===== src/rtl/rpn_exec.sv =====
// RPN calculator command sequencer: DEPTH-entry operand stack driving an external combinational ALU.
// Optional DUP/SWAP/DROP stack operations are enabled by defining RPN_STACKOPS_EN.
module rpn_exec #(
  parameter int DEPTH = 8
) (
  input  logic                         clk,
  input  logic                         reset,
  input  logic                         cmd_valid,
  output logic                         cmd_ready,
  input  logic                         cmd_is_op,
  input  logic [7:0]                   cmd_data,
  input  logic [2:0]                   cmd_op,
  output logic [7:0]                   alu_a,
  output logic [7:0]                   alu_b,
  output logic [2:0]                   alu_op,
  input  logic [7:0]                   alu_result,
  output logic [7:0]                   tos,
  output logic [$clog2(DEPTH+1)-1:0]   depth,
  output logic                         done,
  output logic [1:0]                   err_code
);

  localparam int DW = $clog2(DEPTH + 1);
  localparam int AW = $clog2(DEPTH);
  localparam logic [DW-1:0] DMAX = DW'(DEPTH);

  localparam logic [2:0] OP_ADD  = 3'b000;
  localparam logic [2:0] OP_SUB  = 3'b001;
  localparam logic [2:0] OP_AND  = 3'b010;
  localparam logic [2:0] OP_NOT  = 3'b011;
  localparam logic [2:0] OP_OR   = 3'b100;
`ifdef RPN_STACKOPS_EN
  localparam logic [2:0] OP_DUP  = 3'b101;
  localparam logic [2:0] OP_SWAP = 3'b110;
  localparam logic [2:0] OP_DROP = 3'b111;
`endif

  localparam logic [1:0] ERR_NONE = 2'b00;
  localparam logic [1:0] ERR_UNF  = 2'b01;
  localparam logic [1:0] ERR_OVF  = 2'b10;
  localparam logic [1:0] ERR_ILL  = 2'b11;

  typedef enum logic [1:0] {IDLE = 2'd0, FETCH = 2'd1, EXEC = 2'd2} state_t;

  state_t          state_r;
  logic [7:0]      stack_r [DEPTH];
  logic [DW-1:0]   depth_r;
  logic [2:0]      op_r;
  logic [7:0]      alu_a_r;
  logic [7:0]      alu_b_r;
  logic [2:0]      alu_op_r;
  logic            ready_r;
  logic            done_r;
  logic [1:0]      err_r;
  logic [AW-1:0]   push_idx_s;
  logic [AW-1:0]   top_idx_s;
  logic [AW-1:0]   nos_idx_s;
  logic [7:0]      tos_s;

  // Index arithmetic is only consumed when the guarding depth check passes, so truncation is safe.
  assign push_idx_s = AW'(depth_r);
  assign top_idx_s  = AW'(depth_r - DW'(1));
  assign nos_idx_s  = AW'(depth_r - DW'(2));

  // Top-of-stack view, zero when the stack is empty.
  always_comb begin
    tos_s = 8'd0;
    if (depth_r != {DW{1'b0}}) begin
      tos_s = stack_r[top_idx_s];
    end else begin
      tos_s = 8'd0;
    end
  end

  // Sequencer FSM, stack storage and registered outputs.
  always_ff @(posedge clk) begin
    if (reset) begin
      state_r  <= IDLE;
      depth_r  <= {DW{1'b0}};
      op_r     <= 3'd0;
      alu_a_r  <= 8'd0;
      alu_b_r  <= 8'd0;
      alu_op_r <= 3'd0;
      ready_r  <= 1'b1;
      done_r   <= 1'b0;
      err_r    <= ERR_NONE;
    end else begin
      done_r <= 1'b0;
      case (state_r)
        IDLE: begin
          if (cmd_valid) begin
            if (!cmd_is_op) begin
              if (depth_r != DMAX) begin
                stack_r[push_idx_s] <= cmd_data;
                depth_r             <= depth_r + DW'(1);
                done_r              <= 1'b1;
                err_r               <= ERR_NONE;
              end else begin
                err_r <= ERR_OVF;
              end
            end else begin
              case (cmd_op)
                OP_ADD, OP_SUB, OP_AND, OP_OR: begin
                  if (depth_r >= DW'(2)) begin
                    state_r <= FETCH;
                    ready_r <= 1'b0;
                    op_r    <= cmd_op;
                    err_r   <= ERR_NONE;
                  end else begin
                    err_r <= ERR_UNF;
                  end
                end
                OP_NOT: begin
                  if (depth_r != {DW{1'b0}}) begin
                    state_r <= FETCH;
                    ready_r <= 1'b0;
                    op_r    <= cmd_op;
                    err_r   <= ERR_NONE;
                  end else begin
                    err_r <= ERR_UNF;
                  end
                end
`ifdef RPN_STACKOPS_EN
                OP_DUP: begin
                  if (depth_r == {DW{1'b0}}) begin
                    err_r <= ERR_UNF;
                  end else if (depth_r == DMAX) begin
                    err_r <= ERR_OVF;
                  end else begin
                    stack_r[push_idx_s] <= stack_r[top_idx_s];
                    depth_r             <= depth_r + DW'(1);
                    done_r              <= 1'b1;
                    err_r               <= ERR_NONE;
                  end
                end
                OP_SWAP: begin
                  if (depth_r >= DW'(2)) begin
                    stack_r[top_idx_s] <= stack_r[nos_idx_s];
                    stack_r[nos_idx_s] <= stack_r[top_idx_s];
                    done_r             <= 1'b1;
                    err_r              <= ERR_NONE;
                  end else begin
                    err_r <= ERR_UNF;
                  end
                end
                OP_DROP: begin
                  if (depth_r != {DW{1'b0}}) begin
                    depth_r <= depth_r - DW'(1);
                    done_r  <= 1'b1;
                    err_r   <= ERR_NONE;
                  end else begin
                    err_r <= ERR_UNF;
                  end
                end
`endif
                default: err_r <= ERR_ILL;
              endcase
            end
          end
        end
        FETCH: begin
          // NOT takes TOS as operand A; binary ops take next-on-stack as A, TOS as B.
          if (op_r == OP_NOT) begin
            alu_a_r <= stack_r[top_idx_s];
            alu_b_r <= 8'd0;
          end else begin
            alu_a_r <= stack_r[nos_idx_s];
            alu_b_r <= stack_r[top_idx_s];
          end
          alu_op_r <= op_r;
          state_r  <= EXEC;
        end
        EXEC: begin
          if (op_r == OP_NOT) begin
            stack_r[top_idx_s] <= alu_result;
          end else begin
            stack_r[nos_idx_s] <= alu_result;
            depth_r            <= depth_r - DW'(1);
          end
          done_r  <= 1'b1;
          ready_r <= 1'b1;
          state_r <= IDLE;
        end
        default: begin
          state_r <= IDLE;
          ready_r <= 1'b1;
        end
      endcase
    end
  end

  assign cmd_ready = ready_r;
  assign alu_a     = alu_a_r;
  assign alu_b     = alu_b_r;
  assign alu_op    = alu_op_r;
  assign tos       = tos_s;
  assign depth     = depth_r;
  assign done      = done_r;
  assign err_code  = err_r;

endmodule


===== config.mk =====
export PLATFORM = asap7
export DESIGN_NAME = rpn_exec
export DESIGN_NICKNAME = d
export VERILOG_FILES = /design/src/rtl/rpn_exec.sv
export SDC_FILE = /design/constraint.sdc
export NUM_CORES = 1
export LEC_CHECK = 0
export ABC_AREA = 1
export BUFFER_PORTS_ARGS = -buffer_cell BUFx2_ASAP7_75t_R
export CAP_MARGIN = 0
export CORE_ASPECT_RATIO = 0.7
export CORE_UTILIZATION = 40
export CORNER = TC
export DETAILED_ROUTE_END_ITERATION = 10
export SKIP_CTS_REPAIR_TIMING = 1
export SLEW_MARGIN = 20
export SYNTH_ARGS = -nofsm -noshare
export SYNTH_HDL_FRONTEND = slang
export SYNTH_SLANG_ARGS = --single-unit
export TNS_END_PERCENT = 30

===== constraint.sdc =====
# times in ps, capacitances in fF
create_clock -name clk -period 302 [get_ports clk]
set_input_delay 30.2 -clock clk [delete_from_list [all_inputs] [get_ports clk]]
set_output_delay 30.2 -clock clk [all_outputs]
set_load 1 [all_outputs]

===== asap7_excerpts/config.mk =====
# Excerpt of asap7/config.mk
# The design's config.mk overrides what is set with ?=.
export DONT_USE_CELLS          = *x1p*_ASAP7* *xp*_ASAP7*
export DONT_USE_CELLS          += SDF* ICG*
export IO_PLACER_H             ?= M4
export IO_PLACER_V             ?= M5
export PLACE_DENSITY ?= 0.60
export MIN_ROUTING_LAYER       ?= M2
export MIN_CLK_ROUTING_LAYER   ?= M4
export MAX_ROUTING_LAYER       ?= M7

===== asap7_excerpts/tech.lef =====
# Excerpt of asap7/lef/asap7_tech_1x_201209.lef
LAYER M2
  TYPE ROUTING ;
  DIRECTION HORIZONTAL ;
  WIDTH 0.018 ;
  PITCH 0.045 0.036 ;
END M2
LAYER M3
  TYPE ROUTING ;
  DIRECTION VERTICAL ;
  PITCH 0.036 ;
  WIDTH 0.018 ;
END M3
LAYER M4
  TYPE ROUTING ;
  DIRECTION HORIZONTAL ;
  PITCH 0.048 ;
  WIDTH 0.024 ;
END M4
LAYER M5
  TYPE ROUTING ;
  DIRECTION VERTICAL ;
  PITCH 0.048 ;
  WIDTH 0.024 ;
END M5
LAYER M6
  TYPE ROUTING ;
  DIRECTION HORIZONTAL ;
  PITCH 0.064 ;
  WIDTH 0.032 ;
END M6
LAYER M7
  TYPE ROUTING ;
  DIRECTION VERTICAL ;
  PITCH 0.064 ;
  WIDTH 0.032 ;
  TYPE ROUTING ;
  DIRECTION VERTICAL ;
END M7
# Excerpt of asap7/lef/asap7sc7p5t_28_R_1x_220121a.lef
SITE asap7sc7p5t
  CLASS CORE ;
  SIZE 0.054 BY 0.270 ;
END asap7sc7p5t

===== asap7_excerpts/setRC.tcl =====
# Excerpt of asap7/setRC.tcl
# kohm/um and fF/um, for estimates until the routed wires are extracted.
set_layer_rc -layer M2 -resistance 4.62311E-02 -capacitance 1.84542E-01
set_layer_rc -layer M3 -resistance 3.63251E-02 -capacitance 1.53955E-01
set_layer_rc -layer M4 -resistance 2.03083E-02 -capacitance 1.89434E-01
set_layer_rc -layer M5 -resistance 1.93005E-02 -capacitance 1.71593E-01
set_layer_rc -layer M6 -resistance 1.18619E-02 -capacitance 1.76146E-01
set_layer_rc -layer M7 -resistance 1.25311E-02 -capacitance 1.47030E-01
set_wire_rc -signal -resistance 3.23151E-02 -capacitance 1.73323E-01
set_wire_rc -clock -resistance 5.13971E-02 -capacitance 1.44549E-01

===== asap7_excerpts/cells.lib =====
/* Parts of the Liberty data used for synthesis and timing (excerpt, values as in the source).
   Cells: for some kinds of gate, the type with the most instances after synthesis (run 1). It also
   covers part of the worst setup path after synthesis (run 1). Delay tables are given for some arcs
   of that path. Units and nominal conditions, the same in each file, are given once. Everything
   else is left out. */
/* asap7/lib/NLDM/asap7sc7p5t_INVBUF_RVT_TT_nldm_220122.lib.gz */
library (asap7sc7p5t_INVBUF_RVT_TT_nldm_211120) {
  delay_model : table_lookup;
  capacitive_load_unit (1,ff);
  leakage_power_unit : "1pW";
  time_unit : "1ps";
  voltage_unit : "1V";
  nom_temperature : 25;
  nom_voltage : 0.7;
  operating_conditions (PVT_0P7V_25C) {
    process : 1;
    temperature : 25;
    voltage : 0.7;
  }
  cell (INVx1_ASAP7_75t_R) {
    area : 0.04374;
    leakage_power () {
      value : 51.1588;
    }
    pin (Y) {
      direction : output;
      function : "!A";
      max_capacitance : 46.08;
    }
    pin (A) {
      direction : input;
      capacitance : 0.619928;
    }
  }
}
/* asap7/lib/NLDM/asap7sc7p5t_OA_RVT_TT_nldm_211120.lib.gz */
library (asap7sc7p5t_OA_RVT_TT_nldm_211120) {
  cell (OAI21x1_ASAP7_75t_R) {
    area : 0.11664;
    leakage_power () {
      value : 140.085;
    }
    pin (Y) {
      direction : output;
      function : "(!A1 * !A2) + (!B)";
      max_capacitance : 46.08;
    }
    pin (A1) {
      direction : input;
      capacitance : 1.1124;
    }
    pin (A2) {
      direction : input;
      capacitance : 0.952497;
    }
    pin (B) {
      direction : input;
      capacitance : 1.25069;
    }
  }
}
/* asap7/lib/NLDM/asap7sc7p5t_SEQ_RVT_TT_nldm_220123.lib */
library (asap7sc7p5t_SEQ_RVT_TT_nldm_220123) {
  cell (DFFHQNx1_ASAP7_75t_R) {
    area : 0.2916;
    leakage_power () {
      value : 229.737;
    }
    pin (QN) {
      direction : output;
      function : "IQN";
      max_capacitance : 46.08;
    }
    pin (CLK) {
      direction : input;
      capacitance : 0.474736;
    }
    pin (D) {
      direction : input;
      capacitance : 0.558822;
    }
    ff (IQN,IQNN) {
      clocked_on : "CLK";
      next_state : "!D";
    }
  }
}
/* asap7/lib/NLDM/asap7sc7p5t_SIMPLE_RVT_TT_nldm_211120.lib.gz */
library (asap7sc7p5t_SIMPLE_RVT_TT_nldm_211120) {
  lu_table_template (delay_template_7x7_x1) {
    variable_1 : input_net_transition;
    variable_2 : total_output_net_capacitance;
  }
  cell (AND3x1_ASAP7_75t_R) {
    area : 0.08748;
    pin (Y) {
      direction : output;
      function : "(A * B * C)";
      max_capacitance : 46.08;
      timing () {
        related_pin : "B";
        timing_sense : positive_unate;
        timing_type : combinational;
        cell_rise (delay_template_7x7_x1) {
          index_1 ("5, 10, 20, 40, 80, 160, 320");
          index_2 ("0.72, 1.44, 2.88, 5.76, 11.52, 23.04, 46.08");
          values ( \
            "22.9573, 26.7061, 33.1734, 44.982, 67.8443, 113.285, 204.001", \
            "24.1001, 27.8392, 34.2918, 46.1185, 68.9829, 114.424, 205.138", \
            "26.3619, 30.0796, 36.5231, 48.3377, 71.2109, 116.645, 207.375", \
            "30.2558, 34.1009, 40.6426, 52.5282, 75.4107, 120.863, 211.598", \
            "36.0929, 39.9638, 46.6283, 58.6928, 81.8073, 127.282, 218.033", \
            "44.0733, 48.1499, 54.9234, 67.0659, 90.2441, 136.11, 226.82", \
            "55.2132, 59.7234, 66.812, 79.244, 102.313, 148.075, 239.221" \
          );
        }
      }
    }
    pin (A) {
      direction : input;
      capacitance : 0.589755;
    }
    pin (B) {
      direction : input;
      capacitance : 0.553015;
    }
    pin (C) {
      direction : input;
      capacitance : 0.55229;
    }
  }
  cell (NAND2x1_ASAP7_75t_R) {
    area : 0.08748;
    leakage_power () {
      value : 91.2355;
    }
    pin (Y) {
      direction : output;
      function : "(!A) + (!B)";
      max_capacitance : 46.08;
    }
    pin (A) {
      direction : input;
      capacitance : 0.990183;
    }
    pin (B) {
      direction : input;
      capacitance : 0.990331;
    }
  }
  cell (NOR3x2_ASAP7_75t_R) {
    area : 0.2916;
    pin (Y) {
      direction : output;
      function : "(!A * !B * !C)";
      max_capacitance : 92.16;
      timing () {
        related_pin : "A";
        timing_sense : negative_unate;
        timing_type : combinational;
        cell_rise (delay_template_7x7_x1) {
          index_1 ("5, 10, 20, 40, 80, 160, 320");
          index_2 ("1.44, 2.88, 5.76, 11.52, 23.04, 46.08, 92.16");
          values ( \
            "9.39377, 12.4112, 18.2357, 29.7047, 52.5019, 98.0184, 188.975", \
            "10.735, 13.7365, 19.7072, 31.107, 53.8959, 99.4047, 190.357", \
            "13.273, 16.7221, 22.5964, 34.2082, 56.9931, 102.504, 193.557", \
            "16.3687, 20.843, 28.2476, 40.1291, 63.0134, 108.242, 199.234", \
            "20.2574, 26.3064, 35.9364, 51.3083, 75.4647, 120.87, 211.633", \
            "24.9381, 32.7144, 45.5261, 65.892, 97.5331, 146.521, 236.61", \
            "29.8462, 40.1287, 56.8195, 84.0302, 125.856, 189.299, 288.251" \
          );
        }
      }
    }
    pin (A) {
      direction : input;
      capacitance : 2.66285;
    }
    pin (B) {
      direction : input;
      capacitance : 2.60414;
    }
    pin (C) {
      direction : input;
      capacitance : 2.40228;
    }
  }
}

* Word-level counts from Yosys, hierarchy flattened
Memory sizes are Yosys's and may differ from the RTL's.
Cells that the tools add are included.
** Word-level totals
- Memories kept :: 1
- Input bits :: 23
- Output and inout bits :: 35
- Register bits after elaboration :: 32
- Logic and storage cells :: 95
- Memory bits (writable) :: 64
** Cells by class
- Equality and inequality tests :: 18
- Reduce and logical (&&, ||, !) cells :: 13
- Add/sub/neg operators :: 3
- Muxes and demuxes :: 49
- Bitwise logic cells :: 1
- $lt $le $gt $ge :: 1
** Memory list
- stack_r :: words 8, bits a word 8, read ports 2, clocked after memory_dff 0, wr ports 1, RTL line 46 : logic [7:0] stack_r [DEPTH];
** Operator list (count)
- 2-to-1 mux 8 bit :: 5
- 2-to-1 mux 1 bit :: 22
- 2-to-1 mux 4 bit :: 4
- OR reduction 8 bit :: 2
- inequality test 2 bit, second input constant :: 7
- 2-to-1 mux 2 bit :: 6
- 2-to-1 mux 3 bit :: 4
- case mux 2 bit (2 select lines) :: 3
- AND reduction 6 bit :: 2
- AND reduction 5 bit :: 2
- equality test 3 x 2 -> 1 bit, second input constant :: 3
- case mux 4 bit (2 select lines) :: 1
- inequality test 3 bit, second input constant :: 2
- case mux 1 bit (2 select lines) :: 3
- case mux 3 bit (2 select lines) :: 1
- adder 4 x 1 -> 4 bit, second input constant :: 1
- greater-or-equal comparator 4 x 2 -> 1 bit, second input constant :: 1
- inequality test 4 bit, second input constant :: 1
- nonzero test 2 bit :: 2
- nonzero test 4 bit :: 1
- OR reduction 4 bit :: 1
- subtractor 4 x 1 -> 4 bit, second input constant :: 1
- equality test 3 x 1 -> 1 bit, second input constant :: 1
- equality test 3 bit, second input constant :: 1
- other kinds (8) :: 8

* Depth between registers and ports, before layout
Gate-level depths: netlist (run 1).
- Depth after elaboration :: 9
- Depth in mapped cells :: 11
- Gate-level depth less buffers :: 9

* Worst setup path before layout (run 1)
No wires, ideal clock.
- Path type :: reg2reg
- Start point :: register state_r[0]
- End point :: memory stack_r[4][0]
- Required time :: 281.5 ps
- Buffers on the path :: 1
- Data arrival time :: 305.1 ps
- Setup slack :: -23.6 ps
- Library setup time :: 20.5 ps
- Cell stages (with the launch flop) :: 9
- Period minus slack after synthesis :: 325.6 ps
- Cell sequence :: DFFHQNx1 INVx2 NOR3x2 AND3x1 NOR2x2 NAND2x2 BUFx2 OAI21x1 NAND2x2
** On the way
- Word-level cells in the longest chain between the ends :: 7
- Elaborated cells on any way between the ends :: 19
- Those cells by class :: eq/ne (1); mux (15); reduce/logical (3)
** Ends and longest elaborated chain
- start: declaration :: RTL line 45 : state_t state_r;
- start signal: assignment :: RTL line 78 : state_r <= IDLE;
- start signal: assignment :: RTL line 105 : state_r <= FETCH;
- start signal: assignment :: RTL line 115 : state_r <= FETCH;
- equality test 2 bit :: RTL line 89 : case (state_r)
- 2-to-1 mux 1 bit :: RTL line 89
- 2-to-1 mux 1 bit :: RTL line 77 : if (reset) begin
- 2-to-1 mux 1 bit (implied by the code) :: RTL line 175 : stack_r[top_idx_s] <= alu_result;
- OR reduction 8 bit (no line)
- 2-to-1 mux 8 bit (no line) (tied with other cells) (2 in a row)
- end: declaration :: RTL line 46
Several ways; a longest one is shown, not always the timed one.

* Final worst setup path (run 1)
- Start point :: register depth_r[0] (netlist: depth[0])
- End point :: output tos[2]
** On the way
- Word-level cells in the longest chain between the ends :: 3
- Elaborated cells on any way between the ends :: 4
- Those cells by class :: add/sub (1); mux (1); reduce/logical (1); memory (1)
** Ends and longest elaborated chain
- start: declaration :: RTL line 47 : logic [DW-1:0] depth_r;
- start signal: assignment :: RTL line 79 : depth_r <= {DW{1'b0}};
- start signal: assignment :: RTL line 95 : depth_r <= depth_r + DW'(1);
- start signal: assignment :: RTL line 178 : depth_r <= depth_r - DW'(1);
- subtractor 4 x 1 -> 4 bit
- memory read (8 x 8 bit)
- 2-to-1 mux 8 bit * :: RTL line 68 : if (depth_r != {DW{1'b0}}) begin
- end: declaration :: RTL line 17 : output logic [7:0] tos,
Mark *: on every way between the ends. The rest lies on a longest branch, timed or not.

* Use of the excerpt's cells after synthesis (run 1)
** Instances and area
- INVx1 :: count 102, area 4.461 µm²
- DFFHQNx1 :: count 96, area 27.994 µm²
- OAI21x1 :: count 90, area 10.498 µm²
- NAND2x1 :: count 74, area 6.474 µm²
- AND3x1 :: count 16, area 1.400 µm²
- NOR3x2 :: count 1, area 0.292 µm²
- types not in the excerpt (26) :: count 416, area 55.025 µm²
- all cells :: count 795, area 106.142 µm²

* Worst setup path after synthesis (run 1), arc by arc
No wires, ideal clock.
** Launch
- Path type :: reg2reg
- Clock arrival at the launching flip-flop :: 0.0 ps
** Arcs
- DFFHQNx1 :: timing arc CLK -> QN, transitions rise -> rise, input slew 0.0 ps, fanout 6, output load 6.17 fF, arc delay 72.9 ps, output arrival 72.9 ps
- INVx2 :: timing arc A -> Y, transitions rise -> fall, input slew 64.1 ps, fanout 6, output load 5.90 fF, arc delay 29.6 ps, output arrival 102.6 ps
- NOR3x2 :: timing arc A -> Y, transitions fall -> rise, input slew 33.6 ps, fanout 6, output load 8.11 fF, arc delay 31.3 ps, output arrival 133.8 ps
- AND3x1 :: timing arc B -> Y, transitions rise -> rise, input slew 46.7 ps, fanout 1, output load 1.86 fF, arc delay 37.0 ps, output arrival 170.8 ps
- NOR2x2 :: timing arc A -> Y, transitions rise -> fall, input slew 23.7 ps, fanout 4, output load 7.86 fF, arc delay 26.0 ps, output arrival 196.8 ps
- NAND2x2 :: timing arc A -> Y, transitions fall -> rise, input slew 33.8 ps, fanout 7, output load 6.25 fF, arc delay 30.7 ps, output arrival 227.5 ps
- BUFx2 :: timing arc A -> Y, transitions rise -> rise, input slew 38.1 ps, fanout 10, output load 9.52 fF, arc delay 44.2 ps, output arrival 271.7 ps
- OAI21x1 :: timing arc A2 -> Y, transitions rise -> fall, input slew 45.4 ps, fanout 1, output load 1.85 fF, arc delay 19.1 ps, output arrival 290.8 ps
- NAND2x2 :: timing arc A -> Y, transitions fall -> rise, input slew 22.2 ps, fanout 1, output load 0.56 fF, arc delay 14.3 ps, output arrival 305.1 ps
** At the end point
- Data arrival time :: 305.1 ps
- Required time :: 281.5 ps
- Setup slack :: -23.6 ps

==> results of run 1 <==
==> metal layers <==
layer,routed length [um],track usage (%)
M4,274,2.480
M7,0,0
M5,45,1.819
M3,1076,14.76
M6,0,0
M2,1214,26.68
==> state kept, by name (all words and copies together) (netlist names) <==
name,count
cmd_ready,1
alu_op,3
op_r,3
stack_r,64
alu_b,8
depth,4
alu_a,8
err_code,2
state_r,2
done,1
==> critical path, cell delays in order (launching register included) <==
cell and delay (ps):
DFFHQNx2 85, NAND2x2 23, INVx3 15, NOR2x2 23
BUFx6f 28, NAND2x1 14, AOI21x1 22, OA21x2 27
BUFx3 17
==> worst paths after layout <==
check	cells after the start	slack, ps	end
worst max-delay path	8	-58	tos[2]
worst min-delay path	4	4	op_r[0]
worst max register to register	12	-32	stack_r[6][5]
worst min register to register	3	65	stack_r[2][0]
==> power breakdown <==
part	total (mW)	internal (mW)	switching [mW]
logic	0.529	0.224	0.305
registers	0.530	0.473	0.0576
clock network	0.375	0.233	0.142
==> logic make-up after synthesis <==
family          synth area share, %
compound gates                29.60
xor+xnor                     0.3022
buf+inv                       10.62
flops                         26.37
simple gates                  33.10
==> cell usage after synthesis, types with 16 or more instances <==
cell      instances  share of area (%)
DFFHQNx1         96                 26
BUFx6f           16                2.2
AND3x1           16                1.3
NAND3x2          32                8.8
NAND3x1          37                5.6
AOI21x1          67                7.4
NAND2x2          40                5.5
NOR2x1           35                2.9
INVx1           102                4.2
OAI21x1          90                9.9
OA21x2           44                4.2
AOI22x1          25                3.4
BUFx2            26                1.8
NAND2x1          74                6.1
AO21x1           29                2.4
==> cell type report <==
cell class                 count  area (sq um)  area share (%)
clock inverter                 1       0.07290         0.05621
sequential                    96         28.02           21.61
tap                          100         2.916           2.248
clock buffer                  15         3.310           2.552
inverter                     112         5.234           4.036
multi-input combinational    532         67.83           52.30
timing repair buffer         206         22.31           17.20
==> flow_metrics.env, run 1 <==
export IMPL_status="finished, violations left"
export IMPL_violations="setup timing"
export IMPL_p_per_area_mw_per_mm2=11060
export IMPL_crit_fanout=6
export IMPL_post_route_drc_count=0
export IMPL_final_cell_mix="INVx1 (98), DFFHQNx1 (94), OAI21x1 (90)"
export IMPL_path_clk_slew_ps=36
export IMPL_synth_cell_type_count=32
export IMPL_dpl_cell_area_sq_um=119.1
export IMPL_finalHoldViolCount=0
export IMPL_setup_violations=72
export IMPL_grt_max_degree=23
export IMPL_cp_start_kind="register"
export IMPL_min_period_ps=359.6
export IMPL_grt_overflow_total=0
export IMPL_final_antenna_net_count=0
export IMPL_hold_path_class="in -> reg"
export IMPL_antenna_cells=0
export IMPL_crit_arrival_ps=329
export IMPL_fin_nets=980
export IMPL_worst_ep_required_time_ps=272
export IMPL_pre_cts_ws_ps=-0.03289
export IMPL_via_per_inst=7.196
export IMPL_first_global_vias=6605
export IMPL_die_h_um=15.63
export IMPL_synth_area_sq_um=106.1
export IMPL_portBuffers=57
export IMPL_cts_sinks=96
export IMPL_clock_fmax_ghz=2.781
export IMPL_grt_pass1_wl_um=3803
export IMPL_place_inst=1003
export IMPL_hold_path_startpoint="cmd_op[0]"
export IMPL_first_pass_iters=4
export IMPL_final_area_sq_um=129.7
export IMPL_crit_type="reg -> out"
export IMPL_wl_um=2611
export IMPL_drt_initial_drc_count=161
export IMPL_clockBufferDepth=2
export IMPL_crit_start="depth[0]"
export IMPL_avgSynthCellArea_sq_um=0.1335
export IMPL_fp_row_count=50
export IMPL_utilization_pct=49.42
export IMPL_hpwl_um=1993
export IMPL_die_width_um=21.47
export IMPL_async_flop_share_pct=0
export IMPL_die_area_sq_um=335.5
export IMPL_p_leak_nw=129.3
export IMPL_core_area_sq_um=262.4
export IMPL_htreeDepth=3
export IMPL_cts_tree="built"
export IMPL_vias=7642
export IMPL_rsz0062_at_grt="yes"
export IMPL_vdd_drop_max_v=0.003905
export IMPL_ios=58
export IMPL_yosysSeqAreaShare_pct=26.37
export IMPL_worstSetupEndpointType="primary output"
export IMPL_drive_gt1_share_pct=40.64
export IMPL_report_final_slew_viol_count=0
export IMPL_fin_setup_tns_ps=-1977
export IMPL_final_common_cell="INVx1"
export IMPL_clk_latency_ps=72
export IMPL_fin_cells=1062
export IMPL_worstReg2RegStart="depth[0]"
export IMPL_fin_crit_sh_pct=119.1
export IMPL_cts_root_buffer="BUFx4"
export IMPL_finalPower_mw=1.434
export IMPL_ys_ff_latch=96
export IMPL_gp_congestion=0.5917
export IMPL_cts_made_buffers=9
export IMPL_hold_ws_ps=4.165
export IMPL_synth_ff_type="DFFHQNx1"
export IMPL_area_growth_pct=22.18
export IMPL_maxCapViolCount=0
export IMPL_finClkSkew_ps=7.217
export IMPL_grtUsageTotal_pct=9.289
export IMPL_yosys_warnings=1
export IMPL_synthCells=795
export IMPL_setup_ws_ps=-57.63
export IMPL_worstMarginPinSlew_ps=81.64
export IMPL_start_util_pct=40.44
export IMPL_fillers=1279
export IMPL_syn_nets=818
export IMPL_wl_per_cell_um=2.459
export IMPL_maxSlewHeadroom_pct=74.49
No activity file was read; power rests on OpenSTA's default activity.
==> run 2, diff against run 1 <==
Settings changed: BUFFER_PORTS_ARGS -buffer_cell BUFx2_ASAP7_75t_R to unset, DONT_BUFFER_PORTS set to 1.
==> flow_metrics.env, run 2 (synthesized netlist as in run 1, its figures left out) <==
export IMPL_reg2regPathDepth=12
export IMPL_cts_root_buffer="BUFx4"
export IMPL_worstSetupEndpointType="primary output"
export IMPL_p_int_mw=0.7684
export IMPL_htreeDepth=3
export IMPL_place_inst=927
export IMPL_die_area_sq_um=335.5
export IMPL_crit_chain="BUFx6f -> NAND2x2 -> INVx3 -> NOR2x2 -> BUFx6f -> AND2x4 -> OA21x2 -> OA21x2"
export IMPL_finalHoldViolCount=0
export IMPL_cpPeakStageDelay_ps=62
export IMPL_die_width_um=21.47
export IMPL_die_h_um=15.63
export IMPL_status="finished, violations left"
export IMPL_hold_ws_ps=4.102
export IMPL_fin_cells=983
export IMPL_post_route_drc_count=0
export IMPL_largest_reg_flops=64
export IMPL_area_growth_pct=12.93
export IMPL_cts_made_buffers=9
export IMPL_fillers=1278
export IMPL_hpwl_um=1904
export IMPL_start_util_pct=40.44
export IMPL_cts_tree="built"
export IMPL_cp_top_family="buffers and inverters"
export IMPL_vias=7334
export IMPL_p_leak_nw=110.9
export IMPL_gp_congestion=0.5863
export IMPL_clock_fmax_ghz=2.905
export IMPL_crit_arrival_ps=314
export IMPL_dpl_cell_area_sq_um=113.0
export IMPL_fp_row_count=50
export IMPL_final_antenna_net_count=0
export IMPL_first_pass_iters=4
export IMPL_clk_latency_ps=69
export IMPL_multiInputGateArea_sq_um=67.96
export IMPL_maxCapViolCount=0
export IMPL_pre_cts_ws_ps=-1.752
export IMPL_final_area_sq_um=119.9
export IMPL_path_buf_inv=3
export IMPL_report_final_slew_viol_count=0
export IMPL_finClkSkew_ps=5.861
export IMPL_min_period_ps=344.2
export IMPL_vdd_drop_max_v=0.003342
export IMPL_fin_crit_sh_pct=114.0
export IMPL_cts_sinks=96
export IMPL_drt_initial_drc_count=104
export IMPL_path_clk_slew_ps=31
export IMPL_final_cell_mix="INVx1 (99), DFFHQNx1 (94), OAI21x1 (90)"
export IMPL_setup_violations=72
export IMPL_maxSlewHeadroom_pct=59.96
export IMPL_wl_m4_um=268
export IMPL_grt_overflow_total=0
export IMPL_p_per_area_mw_per_mm2=10480
export IMPL_utilization_pct=45.67
export IMPL_setup_ws_ps=-42.19
export IMPL_via_per_inst=7.461
export IMPL_grt_max_degree=33
export IMPL_p_comb_share_pct=38.8
export IMPL_final_common_cell="INVx1"
export IMPL_switching_share_pct=38.80
export IMPL_clockBufferDepth=2
export IMPL_pwr_share_seq_pct=42.1
export IMPL_fin_setup_tns_ps=-1899
export IMPL_wl_m3_um=1013
export IMPL_first_global_vias=6104
export IMPL_regArea_sq_um=28.02
export IMPL_p_switching_mw=0.4871
export IMPL_regMostFlops="stack_r"
export IMPL_crit_type="reg -> out"
export IMPL_antenna_cells=0
export IMPL_wl_m2_um=1185
export IMPL_cp_start_kind="register"
export IMPL_ios=58
export IMPL_grt_pass1_wl_um=3703
export IMPL_hold_path_class="in -> reg"
export IMPL_fin_nets=901
export IMPL_wl_um=2520
export IMPL_wl_per_cell_um=2.564
export IMPL_grtUsageTotal_pct=9.085
export IMPL_worstMarginPinSlew_ps=128.1
export IMPL_maxUsedRoutingLayer="M5"
export IMPL_cp_slowest_cell="DFFHQNx1"
export IMPL_whs_path_depth=4
export IMPL_clock_power_share_pct=19.1
export IMPL_rsz0062_at_grt="yes"
export IMPL_path_depth=8
export IMPL_drive_gt1_share_pct=35.11
export IMPL_worst_ep_required_time_ps=272
export IMPL_portBuffers=0
export IMPL_finalPower_mw=1.256
export IMPL_crit_fanout=6
export IMPL_violations="setup timing"
export IMPL_core_area_sq_um=262.4
run 2: metal layers:
| layer | global-route usage [%] | vias to the layer above |
|---|---|---|
| M5 | 1.733 | 0 |
| M3 | 14.60 | 438 |
| M7 | 0 | - |
| M6 | 0 | 0 |
| M1 | - | 2754 |
| M2 | 25.34 | 4085 |
| M4 | 3.074 | 57 |
run 2: cell type report:
class	count	share of cell area, %
Clock inverter	2	0.1703
Sequential cell	96	23.38
Timing Repair Buffer	127	11.62
Tap cell	100	2.433
Inverter	112	4.306
Multi-Input combinational cell	532	56.70
Clock buffer	14	1.399
run 2: power by group through the flow:
stage          registers, mW  logic [mW]  clock network, mW
2_1_floorplan          0.532       0.389                  0
3_3_place_gp           0.545       0.452                  0
3_5_place_dp           0.545       0.453                  0
4_1_cts                0.528       0.454              0.243
5_1_grt                0.532       0.508              0.254
6_report               0.529       0.487              0.239
run 2: tightest hold or removal path, stage by stage:
cell and delay, ps:
BUFx2 15, BUFx2 20, NAND2x1 14, AOI21x1 10
run 2: worst paths after layout:
kind / start / to / slack [ps]
setup / recovery: depth[1] / tos[0] / -42
hold / removal: cmd_op[1] / op_r[1] / 4
setup reg to reg: depth[1] / stack_r[3][5] / -30
hold reg to reg: stack_r[5][1] / stack_r[5][1] / 64
